`config.mk`:
```
export PLATFORM = asap7
export DESIGN_NAME = sysarr_ctrl
export DESIGN_NICKNAME = d
export VERILOG_FILES = /design/src/rtl/sysarr_pkg.sv /design/src/rtl/sysarr_skew.sv /design/src/rtl/sysarr_ctrl.sv
export SDC_FILE = /design/constraint.sdc
export NUM_CORES = 2
export LEC_CHECK = 0
export CORE_AREA = 0.5 0.5 44.3 44.5
export CORNER = BC
export CTS_BUF_LIST = BUFx8_ASAP7_75t_R
export CTS_CLUSTER_DIAMETER = 15
export DETAILED_ROUTE_END_ITERATION = 6
export DIE_AREA = 0 0 44.8 45
export DONT_BUFFER_PORTS = 1
export PLACE_DENSITY = 0.76
export SETUP_SLACK_MARGIN = 40.0
export SLEW_MARGIN = 30
export SYNTH_ARGS = -nofsm -noshare
export SYNTH_HDL_FRONTEND = slang
export SYNTH_SLANG_ARGS = --single-unit
```
`constraint.sdc`:
```
# times in ps, capacitances in fF
create_clock -name clk -period 345 [get_ports clk]
set_clock_uncertainty 5 [all_clocks]
set_input_delay 51.75 -clock clk [delete_from_list [all_inputs] [get_ports clk]]
set_output_delay 51.75 -clock clk [all_outputs]
set_load 1 [all_outputs]
```
`src/rtl/sysarr_pkg.sv`:
```
// rtl/sysarr_pkg.sv - shared constants, FSM states and element index helper for the systolic array sequencer
package sysarr_pkg;

  localparam int SA_N  = 4;
  localparam int SA_DW = 32;

  typedef enum logic [2:0] {
    IDLE,
    CLR,
    FEED,
    DRAIN,
    DONE
  } state_t;

  // LSB position of element (i,j) in a row-major packed matrix
  function automatic int idx(input int i, input int j);
    return (i * SA_N + j) * SA_DW;
  endfunction

endpackage

```
`src/rtl/sysarr_skew.sv`:
```
// rtl/sysarr_skew.sv - combinational diagonal skew of A rows / B columns for feed step t
module sysarr_skew
  import sysarr_pkg::*;
#(
  parameter int N  = SA_N,
  parameter int DW = SA_DW,
  parameter int TW = $clog2(2 * N)
) (
  input  logic              en,
  input  logic [TW-1:0]     t,
  input  logic [N*N*DW-1:0] a_mat,
  input  logic [N*N*DW-1:0] b_mat,
  output logic [N*DW-1:0]   l_nxt,
  output logic [N*DW-1:0]   u_nxt
);

  // Row i carries A[i][k] and column i carries B[k][i] exactly when t == i + k
  always_comb begin
    l_nxt = '0;
    u_nxt = '0;
    if (en) begin
      for (int i = 0; i < N; i++) begin
        for (int k = 0; k < N; k++) begin
          if (int'(t) == i + k) begin
            l_nxt[i*DW +: DW] = a_mat[idx(i, k) +: DW];
            u_nxt[i*DW +: DW] = b_mat[idx(k, i) +: DW];
          end
        end
      end
    end
  end

endmodule

```
`src/rtl/sysarr_ctrl.sv`:
```
// rtl/sysarr_ctrl.sv - 4x4 systolic array sequencer: operand buffers, clear/feed/drain FSM, result latch
// Optional SYSARR_CTRL_PERF_EN adds perf_cyc, the busy-cycle count of the most recent job.
module sysarr_ctrl
  import sysarr_pkg::*;
#(
  parameter int N         = SA_N,
  parameter int DW        = SA_DW,
  parameter int DRAIN_CYC = 7
) (
  input  logic              clk,
  input  logic              rst,
  input  logic              wr_en,
  input  logic              wr_sel,
  input  logic [3:0]        wr_addr,
  input  logic [DW-1:0]     wr_data,
  input  logic              start,
  output logic              busy,
  output logic              done,
  output logic              arr_clr,
  output logic [N*DW-1:0]   l_out,
  output logic [N*DW-1:0]   u_out,
  input  logic [N*N*DW-1:0] res_in,
  output logic [N*N*DW-1:0] res_q
`ifdef SYSARR_CTRL_PERF_EN
  ,
  output logic [31:0]       perf_cyc
`endif
);

  localparam int TW  = $clog2(2 * N);
  localparam int DCW = $clog2(DRAIN_CYC + 1);
  localparam logic [TW-1:0]  T_LAST = TW'(2 * N - 2);
  localparam logic [DCW-1:0] D_LAST = DCW'(DRAIN_CYC - 1);

  state_t            state, state_nxt;
  logic [TW-1:0]     t_q, t_nxt, feed_t;
  logic [DCW-1:0]    dcnt, d_nxt;
  logic              feed_en;
  logic [N*N*DW-1:0] a_buf, b_buf;
  logic [N*DW-1:0]   l_nxt, u_nxt;

  // Operand buffers are host-writable only while idle and are never reset
  always_ff @(posedge clk) begin
    if (wr_en && state == IDLE) begin
      if (wr_sel) b_buf[int'(wr_addr)*DW +: DW] <= wr_data;
      else        a_buf[int'(wr_addr)*DW +: DW] <= wr_data;
    end
  end

  always_comb begin
    state_nxt = state;
    t_nxt     = t_q;
    d_nxt     = dcnt;
    feed_en   = 1'b0;
    feed_t    = '0;
    case (state)
      IDLE:  if (start) state_nxt = CLR;
      CLR: begin
        state_nxt = FEED;
        t_nxt     = '0;
        feed_en   = 1'b1;
      end
      FEED: begin
        if (t_q == T_LAST) begin
          state_nxt = DRAIN;
          d_nxt     = '0;
        end else begin
          t_nxt   = t_q + TW'(1);
          feed_en = 1'b1;
          feed_t  = t_q + TW'(1);
        end
      end
      DRAIN: begin
        if (dcnt == D_LAST) state_nxt = DONE;
        else                d_nxt     = dcnt + DCW'(1);
      end
      DONE:    state_nxt = IDLE;
      default: state_nxt = IDLE;
    endcase
  end

  assign busy    = (state == CLR) || (state == FEED) || (state == DRAIN);
  assign done    = (state == DONE);
  assign arr_clr = (state == CLR);

  // Edge vectors are computed one step ahead so they are registered into the cycle they belong to
  sysarr_skew #(.N(N), .DW(DW), .TW(TW)) u_skew (
    .en    (feed_en),
    .t     (feed_t),
    .a_mat (a_buf),
    .b_mat (b_buf),
    .l_nxt (l_nxt),
    .u_nxt (u_nxt)
  );

  always_ff @(posedge clk or negedge rst) begin
    if (!rst) begin
      state <= IDLE;
      t_q   <= '0;
      dcnt  <= '0;
      l_out <= '0;
      u_out <= '0;
      res_q <= '0;
    end else begin
      state <= state_nxt;
      t_q   <= t_nxt;
      dcnt  <= d_nxt;
      l_out <= l_nxt;
      u_out <= u_nxt;
      if (state == DRAIN && dcnt == D_LAST) res_q <= res_in;
    end
  end

`ifdef SYSARR_CTRL_PERF_EN
  always_ff @(posedge clk or negedge rst) begin
    if (!rst) begin
      perf_cyc <= '0;
    end else if (state == IDLE && start) begin
      perf_cyc <= '0;
    end else if (busy && perf_cyc != '1) begin
      perf_cyc <= perf_cyc + 32'd1;
    end
  end
`endif

endmodule

```
`asap7_excerpts/config.mk`:
```
# Some lines of asap7/config.mk
# A value set with ?= is a default, which the design's own settings replace.
export DONT_USE_CELLS          = *x1p*_ASAP7* *xp*_ASAP7*
export DONT_USE_CELLS          += SDF* ICG*
export IO_PLACER_H             ?= M4
export IO_PLACER_V             ?= M5
export MIN_ROUTING_LAYER       ?= M2
export MIN_CLK_ROUTING_LAYER   ?= M4
export MAX_ROUTING_LAYER       ?= M7
```
`asap7_excerpts/tech.lef`:
```
# Some lines of asap7/lef/asap7_tech_1x_201209.lef
LAYER M2
  TYPE ROUTING ;
  DIRECTION HORIZONTAL ;
  WIDTH 0.018 ;
  PITCH 0.045 0.036 ;
END M2
LAYER M3
  TYPE ROUTING ;
  DIRECTION VERTICAL ;
  PITCH 0.036 ;
  WIDTH 0.018 ;
END M3
LAYER M4
  TYPE ROUTING ;
  DIRECTION HORIZONTAL ;
  PITCH 0.048 ;
  WIDTH 0.024 ;
END M4
LAYER M5
  TYPE ROUTING ;
  DIRECTION VERTICAL ;
  PITCH 0.048 ;
  WIDTH 0.024 ;
END M5
LAYER M6
  TYPE ROUTING ;
  DIRECTION HORIZONTAL ;
  PITCH 0.064 ;
  WIDTH 0.032 ;
END M6
LAYER M7
  TYPE ROUTING ;
  DIRECTION VERTICAL ;
  PITCH 0.064 ;
  WIDTH 0.032 ;
  TYPE ROUTING ;
  DIRECTION VERTICAL ;
END M7
# Some lines of asap7/lef/asap7sc7p5t_28_R_1x_220121a.lef
SITE asap7sc7p5t
  CLASS CORE ;
  SIZE 0.054 BY 0.270 ;
END asap7sc7p5t
```
`asap7_excerpts/setRC.tcl`:
```
# Some lines of asap7/setRC.tcl
# kohm/um and fF/um, for estimates until the routed wires are extracted.
set_layer_rc -layer M2 -resistance 4.62311E-02 -capacitance 1.84542E-01
set_layer_rc -layer M3 -resistance 3.63251E-02 -capacitance 1.53955E-01
set_layer_rc -layer M4 -resistance 2.03083E-02 -capacitance 1.89434E-01
set_layer_rc -layer M5 -resistance 1.93005E-02 -capacitance 1.71593E-01
set_layer_rc -layer M6 -resistance 1.18619E-02 -capacitance 1.76146E-01
set_layer_rc -layer M7 -resistance 1.25311E-02 -capacitance 1.47030E-01
set_wire_rc -signal -resistance 3.23151E-02 -capacitance 1.73323E-01
set_wire_rc -clock -resistance 5.13971E-02 -capacitance 1.44549E-01
```
`asap7_excerpts/cells.lib`:
```
/* Excerpt of the cell library that the flow read, with its values unchanged. Cells: for some kinds
   of gate, the type with the most instances after synthesis. Some cells of the worst setup path
   after synthesis are included. Delay tables are given for some arcs of that path, cut to the rows
   and columns near its slews and loads. Where several tables fit an arc's edges, the slowest sets
   its delay; tables that set no delay on this path are left out. All files have the units and
   conditions of the first. Everything else is left out. */
/* asap7/lib/NLDM/asap7sc7p5t_AO_RVT_FF_nldm_211120.lib.gz */
library (asap7sc7p5t_AO_RVT_FF_nldm_211120) {
  delay_model : table_lookup;
  capacitive_load_unit (1,ff);
  leakage_power_unit : "1pW";
  time_unit : "1ps";
  voltage_unit : "1V";
  nom_temperature : 0;
  nom_voltage : 0.77;
  operating_conditions (PVT_0P77V_0C) {
    process : 1;
    temperature : 0;
    voltage : 0.77;
  }
  lu_table_template (delay_template_7x7_x1) {
    variable_1 : input_net_transition;
    variable_2 : total_output_net_capacitance;
  }
  cell (AO221x1_ASAP7_75t_R) {
    area : 0.1458;
    pin (Y) {
      direction : output;
      function : "(A1 * A2) + (B1 * B2) + (C)";
      timing () {
        related_pin : "B1";
        timing_sense : positive_unate;
        timing_type : combinational;
        when : "(A1 * !A2 * B2 * !C)";
        cell_rise (delay_template_7x7_x1) {
          index_1 ("10, 20, 40");
          index_2 ("0.72, 1.44");
          values ( \
            "18.2913, 20.8882", \
            "21.0983, 23.6875", \
            "25.1362, 27.7753" \
          );
        }
      }
    }
    pin (A1) {
      direction : input;
      capacitance : 0.524398;
      rise_capacitance : 0.51688;
      fall_capacitance : 0.524398;
    }
    pin (A2) {
      direction : input;
      capacitance : 0.490212;
      rise_capacitance : 0.487368;
      fall_capacitance : 0.490212;
    }
    pin (B1) {
      direction : input;
      capacitance : 0.570435;
      rise_capacitance : 0.570421;
      fall_capacitance : 0.570435;
    }
    pin (B2) {
      direction : input;
      capacitance : 0.537586;
      rise_capacitance : 0.537586;
      fall_capacitance : 0.532511;
    }
    pin (C) {
      direction : input;
      capacitance : 0.534412;
      rise_capacitance : 0.526688;
      fall_capacitance : 0.534412;
    }
  }
}
/* asap7/lib/NLDM/asap7sc7p5t_INVBUF_RVT_FF_nldm_220122.lib.gz */
library (asap7sc7p5t_INVBUF_RVT_FF_nldm_211120) {
  lu_table_template (delay_template_7x7_x1) {
    variable_1 : input_net_transition;
    variable_2 : total_output_net_capacitance;
  }
  cell (BUFx2_ASAP7_75t_R) {
    area : 0.0729;
    pin (Y) {
      direction : output;
      function : "A";
      timing () {
        related_pin : "A";
        timing_sense : positive_unate;
        timing_type : combinational;
        cell_rise (delay_template_7x7_x1) {
          index_1 ("10, 20, 40");
          index_2 ("1.44, 2.88, 5.76, 11.52, 23.04");
          values ( \
            "14.375, 16.6819, 20.7855, 28.5441, 43.7948", \
            "17.1077, 19.4002, 23.4934, 31.2509, 46.5124", \
            "20.8177, 23.184, 27.2907, 35.1222, 50.3904" \
          );
        }
      }
    }
    pin (A) {
      direction : input;
      capacitance : 0.577042;
      rise_capacitance : 0.577042;
      fall_capacitance : 0.576706;
    }
  }
  cell (BUFx3_ASAP7_75t_R) {
    area : 0.08748;
    pin (Y) {
      direction : output;
      function : "A";
      timing () {
        related_pin : "A";
        timing_sense : positive_unate;
        timing_type : combinational;
        cell_rise (delay_template_7x7_x1) {
          index_1 ("5, 10, 20");
          index_2 ("2.88, 5.76");
          values ( \
            "13.2707, 16.1685", \
            "14.7776, 17.6644", \
            "17.495, 20.3944" \
          );
        }
      }
    }
    pin (A) {
      direction : input;
      capacitance : 0.693513;
      rise_capacitance : 0.693366;
      fall_capacitance : 0.693513;
    }
  }
  cell (INVx1_ASAP7_75t_R) {
    area : 0.04374;
    leakage_power () {
      value : 32.6162;
    }
    pin (Y) {
      direction : output;
      function : "!A";
      timing () {
        related_pin : "A";
        timing_sense : negative_unate;
        timing_type : combinational;
        cell_rise (delay_template_7x7_x1) {
          index_1 ("20, 40");
          index_2 ("1.44, 2.88");
          values ( \
            "11.5546, 16.0743", \
            "15.3862, 21.4407" \
          );
        }
      }
    }
    pin (A) {
      direction : input;
      capacitance : 0.683716;
      rise_capacitance : 0.683678;
      fall_capacitance : 0.683716;
    }
  }
}
/* asap7/lib/NLDM/asap7sc7p5t_SIMPLE_RVT_FF_nldm_211120.lib.gz */
library (asap7sc7p5t_SIMPLE_RVT_FF_nldm_250407) {
  lu_table_template (delay_template_7x7) {
    variable_1 : input_net_transition;
    variable_2 : total_output_net_capacitance;
  }
  cell (AND3x1_ASAP7_75t_R) {
    area : 0.08748;
    pin (Y) {
      direction : output;
      function : "(A * B * C)";
      timing () {
        related_pin : "C";
        timing_sense : positive_unate;
        timing_type : combinational;
        cell_rise (delay_template_7x7) {
          index_1 ("10, 20, 40");
          index_2 ("0.72, 1.44, 2.88");
          values ( \
            "17.804, 20.4043, 24.8589", \
            "19.0026, 21.6116, 26.0782", \
            "20.7297, 23.4116, 27.9541" \
          );
        }
      }
    }
    pin (A) {
      direction : input;
      capacitance : 0.653322;
      rise_capacitance : 0.652422;
      fall_capacitance : 0.653322;
    }
    pin (B) {
      direction : input;
      capacitance : 0.612447;
      rise_capacitance : 0.612447;
      fall_capacitance : 0.601276;
    }
    pin (C) {
      direction : input;
      capacitance : 0.645417;
      rise_capacitance : 0.645417;
      fall_capacitance : 0.633478;
    }
  }
  cell (AND4x1_ASAP7_75t_R) {
    area : 0.10206;
    pin (Y) {
      direction : output;
      function : "(A * B * C * D)";
      timing () {
        related_pin : "D";
        timing_sense : positive_unate;
        timing_type : combinational;
        cell_rise (delay_template_7x7) {
          index_1 ("20, 40, 80");
          index_2 ("1.44, 2.88");
          values ( \
            "26.0617, 30.894", \
            "27.5692, 32.4811", \
            "29.7651, 34.758" \
          );
        }
      }
    }
    pin (A) {
      direction : input;
      capacitance : 0.65759;
      rise_capacitance : 0.656388;
      fall_capacitance : 0.65759;
    }
    pin (B) {
      direction : input;
      capacitance : 0.613859;
      rise_capacitance : 0.613859;
      fall_capacitance : 0.603316;
    }
    pin (C) {
      direction : input;
      capacitance : 0.612111;
      rise_capacitance : 0.612111;
      fall_capacitance : 0.600632;
    }
    pin (D) {
      direction : input;
      capacitance : 0.630056;
      rise_capacitance : 0.630056;
      fall_capacitance : 0.617848;
    }
  }
  cell (NOR2x1_ASAP7_75t_R) {
    area : 0.08748;
    cell_leakage_power : 45.8729;
    leakage_power () {
      value : 45.8729;
    }
    pin (Y) {
      direction : output;
      function : "(!A * !B)";
    }
    pin (A) {
      direction : input;
      capacitance : 1.08944;
      rise_capacitance : 1.05275;
      fall_capacitance : 1.08944;
    }
    pin (B) {
      direction : input;
      capacitance : 1.10419;
      rise_capacitance : 1.10419;
      fall_capacitance : 1.10223;
    }
  }
}
/* asap7/lib/NLDM/asap7sc7p5t_SEQ_RVT_FF_nldm_220123.lib */
library (asap7sc7p5t_SEQ_RVT_FF_nldm_220123) {
  lu_table_template (delay_template_7x7) {
    variable_1 : input_net_transition;
    variable_2 : total_output_net_capacitance;
  }
  cell (DFFASRHQNx1_ASAP7_75t_R) {
    area : 0.37908;
    pin (QN) {
      direction : output;
      function : "IQN";
      timing () {
        related_pin : "CLK";
        timing_sense : non_unate;
        timing_type : rising_edge;
        cell_fall (delay_template_7x7) {
          index_1 ("5, 10");
          index_2 ("1.44, 2.88, 5.76");
          values ( \
            "40.4407, 46.7566, 56.3899", \
            "41.9779, 48.2945, 57.9249" \
          );
        }
      }
    }
    pin (CLK) {
      direction : input;
      capacitance : 0.503152;
      rise_capacitance : 0.503152;
      fall_capacitance : 0.502958;
    }
    pin (D) {
      direction : input;
      capacitance : 0.623429;
      rise_capacitance : 0.623429;
      fall_capacitance : 0.620511;
    }
    pin (RESETN) {
      direction : input;
      capacitance : 0.802909;
      rise_capacitance : 0.802909;
      fall_capacitance : 0.800303;
    }
    pin (SETN) {
      direction : input;
      capacitance : 1.16446;
      rise_capacitance : 1.16211;
      fall_capacitance : 1.16446;
    }
    ff (IQN,IQNN) {
      clear : "!SETN";
      clocked_on : "CLK";
      next_state : "!D";
      preset : "!RESETN";
    }
  }
  cell (DFFHQNx1_ASAP7_75t_R) {
    area : 0.2916;
    leakage_power () {
      value : 150.698;
    }
    pin (QN) {
      direction : output;
      function : "IQN";
    }
    pin (CLK) {
      direction : input;
      capacitance : 0.52201;
      rise_capacitance : 0.517449;
      fall_capacitance : 0.52201;
    }
    pin (D) {
      direction : input;
      capacitance : 0.62135;
      rise_capacitance : 0.62135;
      fall_capacitance : 0.619256;
    }
    ff (IQN,IQNN) {
      clocked_on : "CLK";
      next_state : "!D";
    }
  }
}
```
* The excerpt's cells in the synthesized netlist
Cells by type:
- INVx1 | count 1036, area 45.315 µm²
- DFFHQNx1 | count 1024, area 298.598 µm²
- NOR2x1 | count 872, area 76.283 µm²
- DFFASRHQNx1 | count 777, area 294.545 µm²
- BUFx2 | count 460, area 33.534 µm²
- AND3x1 | count 123, area 10.760 µm²
- BUFx3 | count 94, area 8.223 µm²
- AO221x1 | count 63, area 9.185 µm²
- AND4x1 | count 22, area 2.245 µm²
- types not in the excerpt (25) | count 2870, area 297.899 µm²
- all cells | count 7341, area 1076.587 µm²

* Slew, load and delay along the worst setup path after synthesis
OpenSTA, ideal clock, no wires.
Launch: path kind register to register, launch clock arrival 0.0 ps
Arcs:
- DFFASRHQNx1 | timing arc CLK to QN, edges rise to fall, input transition 0.0 ps, output load 4.50 fF, cell delay 50.6 ps
- INVx1 | timing arc A to Y, edges fall to rise, input transition 34.5 ps, output load 1.66 fF, cell delay 15.2 ps
- BUFx2 | timing arc A to Y, edges rise to rise, input transition 18.5 ps, output load 6.04 fF, cell delay 23.5 ps
- AND4x1 | timing arc D to Y, edges rise to rise, input transition 20.9 ps, output load 2.43 fF, cell delay 29.5 ps
- AND3x1 | timing arc C to Y, edges rise to rise, input transition 20.5 ps, output load 0.69 fF, cell delay 18.9 ps
- BUFx3 | timing arc A to Y, edges rise to rise, input transition 9.3 ps, output load 5.17 fF, cell delay 16.9 ps
- BUFx2 | timing arc A to Y, edges rise to rise, input transition 13.5 ps, output load 5.70 fF, cell delay 21.7 ps
- AO221x1 | timing arc B1 to Y, edges rise to rise, input transition 19.9 ps, output load 0.62 fF, cell delay 20.7 ps
End of the path: data arrival time 196.9 ps, data required time 325.1 ps, setup slack 128.2 ps

==> summary.md <==
| Metric | Value |
|---|---|
| Status | `finished clean` |
| Crit start category | `register` |
| Post-route setup TNS | `0 ps` |
| Commonest cells after routing, fill and taps aside | `BUFx2, INVx1, DFFHQNx1` |
| Largest net degree at the start of global routing | `91` |
| Congestion Overflow GR | `0` |
| Pwr/cell area | `23900 nW/um^2` |
| Slew HR | `53.9%` |
| Clock-pin slew on the worst setup and hold paths | `12 ps` |
| Vias per cell | `8.26` |
| Final period utilization | `91.7%` |
| Ys Warns | `1` |
| Reg-to-reg startpoint | `dcnt[0]` |
| CTS Sinks | `1801` |
| Reg area | `593 um^2` |
| Initial DRC count | `2540` |
| Clock group share of total power | `20.3%` |
| Clock Tree Root | `BUFx8` |
| Die H | `45 um` |
| Yosys cell types | `34` |
| Fin. Hold Viols | `0` |
| Final count of pins violating max slew | `0` |
| First-pass GRT wire length | `50300 um` |
| Gp weighted congestion | `0.896` |
| Vias in the first global route | `72200` |
| Setup violations, final | `0` |
| Die width | `44.8 um` |
| TritonCTS clock tree | `built` |
| Maximum root-to-sink buffer count | `3` |
| Hold crit path type | `primary input to register` |
| Unrepaired setup endpoints after global routing | `yes` |
| DRC viols | `0` |
| Total track usage | `21.1%` |
| Multi-input gate area | `385 um^2` |
| TritonRoute pass-1 iters | `7` |
| Vias | `84200` |
| Most frequent standard cell in the layout excluding fill and tap cells | `BUFx2` |
| Yosys reg bits | `1801` |
| Share of cells above drive strength 1 | `33.3%` |
| Hold endpoint | `res_q[231]` |
| Row count | `162` |
| Seq/Total Area, Yosys | `55.1%` |
| Die area | `2020 um^2` |
| Share of the synthesized area in the top cell type | `27.7%` |
| Initial cell density of the core | `56.3%` |
| Worst setup path startpoint | `dcnt[0]` |
| Total core area | `1910 um^2` |
| Power Internal | `20.4 mW` |
| Remaining antenna violation count after routing | `0` |
| VDD IR-drop max | `11.6 mV` |
| Mapped Area | `1080 um^2` |
| Switching Power | `9.97 mW` |
| CP Capture Type | `register` |
| Top-Level Pins | `1324` |
| Worst r2r dst | `res_q[83]` |
| Worst slew pin tran | `148 ps` |
| Clock Latency Late Sink | `87 ps` |
| Hold_sp | `res_in[231]` |
| ANT cells | `0` |
| Final HPWL DP | `24800 um` |
| CP Data Arrival Time | `392 ps` |
| Largest cells by area after synthesis | `DFFHQNx1, DFFASRHQNx1, NOR2x1, AO21x1, OA21x2` |
| Input/output buffers | `0` |
| FILL cells | `8580` |
| Syn_area_per_cell | `0.147 um^2` |
| Critical path data required time | `420 ps` |
| Worst hold stages | `4` |
| Area Overhead vs Synth | `17.9%` |
| P_leak | `716 nW` |
| Yosys top cell by area | `DFFHQNx1` |
| Min Hold Slack | `8.43 ps` |
| Flop pwr share | `42.7%` |
| WL/cell | `3.61 um` |
| Switching share of power | `32.8%` |
| Reg2Reg Setup Slack | `29 ps` |
| Max_cap viols | `0` |
| Routed wire length | `36800 um` |
| Depth of the most critical reg-to-reg path | `8` |
| H-tree levels | `4` |
| Maximum fanout along the worst path | `67` |
| Crit Path Category | `register to register` |
| Post-Syn Instances | `7341` |
| Fmax | `3.16 GHz` |
| CTS Buf Count | `195` |
| Tmin final | `316 ps` |
| Nets | `10200` |
| Comb pwr share | `37.0%` |
cell usage after synthesis:
cell and count:
OR4x1 4, AND5x2 1, DFFHQNx1 1024, AO32x1 1, TIEHIx1 1, AND2x2 56, OR2x2 16, OA211x2 1
OAI21x1 95, AND3x1 123, OA21x2 615, BUFx12f 33, OR3x1 514, AND4x1 22, OA222x2 66, INVx1 1036
OA22x2 125, OR5x1 4, AOI21x1 3, AND4x2 1, BUFx3 94, DFFASRHQNx1 777, AO221x1 63, AOI221x1 1
INVx2 1, AND5x1 12, BUFx2 460, OAI22x1 193, AO21x1 845, AO22x1 2, BUFx6f 33, NAND2x1 107
AO21x2 140, NOR2x1 872
cell type report:
cell class	instances	area share, %
Clock buffer	243	3.35
Clock inverter	122	0.540
Inverter	1037	3.57
Multi-Input combinational cell	3882	30.4
Sequential cell	1801	46.7
Tap cell	406	0.933
Tie cell	777	2.68
Timing Repair Buffer	1929	11.8
power groups by stage:
stage,Clock [mW],Combinational [mW],Sequential (mW)
finish,6.16,11.2,13.0
global route,6.37,11.5,13.0
CTS,6.10,10.9,12.9
detailed placement,0,9.00,13.1
global placement,0,8.92,13.1
floorplan,0,7.29,12.9
state kept, by name (all words and copies together) (netlist names):
name   count
a_buf    512
l_out    128
b_buf    512
u_out    128
state      3
res_q    512
dcnt       3
t_q        3
repair_timing:
item	4_1_cts	5_1_grt
setup buffers	0	6
hold buffers	1695	19
endpoints found under the setup margin	0	118
hold endpoints to repair	1440	22
resized for setup	0	8
through the flow:
stage	area, um^2	cells	setup slack, ps	total power, mW	utilization [%]
floorplan	1110	8117	128	20.2	-
global placement	1090	8108	77.9	22.0	57.1
detailed placement	1090	8108	70.6	22.1	57.1
CTS	1270	10200	53.2	29.9	66.2
global route	1270	10200	36.5	30.9	66.3
finish	1270	10200	28.6	30.4	66.3
how the worst max path moves through the flow:
stage / to / slack [ps] / depth (start not counted)
2_1_floorplan: u_out[97] / 128 / 7
3_3_place_gp: l_out[82] / 78 / 6
3_5_place_dp: l_out[72] / 71 / 6
4_1_cts: done / 53 / 3
5_1_grt: res_q[238] / 36 / 8
6_report: res_q[83] / 29 / 8
routing by layer:
metal / routed length [um] / GRT usage, % / part of all wire (%) / vias up
M1: - / - / - / 27900
M2: 9850 / 43.2 / 27 / 43800
M3: 14900 / 36.0 / 41 / 10200
M4: 8170 / 15.0 / 22 / 2204
M5: 3370 / 11.0 / 9.2 / 201
M6: 389 / 1.42 / 1.1 / 34
M7: 83 / 0.382 / 0.23 / -
critical path, stage by stage (launching register included):
cell and delay [ps]:
DFFASRHQNx1 50, INVx1 14, OR4x2 42, BUFx6f 23, BUFx10 40, OR3x1 35, BUFx2 18, OA21x2 12
BUFx2 13
cells by family (layout without fill, tap and decap cells):
| logic type | count (synthesis) | after routing | synth area share [%] |
|---|---|---|---|
| flops | 1801 | 1801 | 55.1 |
| simple gates | 1732 | 1732 | 14.2 |
| buf+inv | 1657 | 3331 | 9.34 |
| compound gates | 2150 | 2150 | 21.4 |
| other cells | 1 | 777 | 0.00406 |
(Power assumes the default switching activity.)
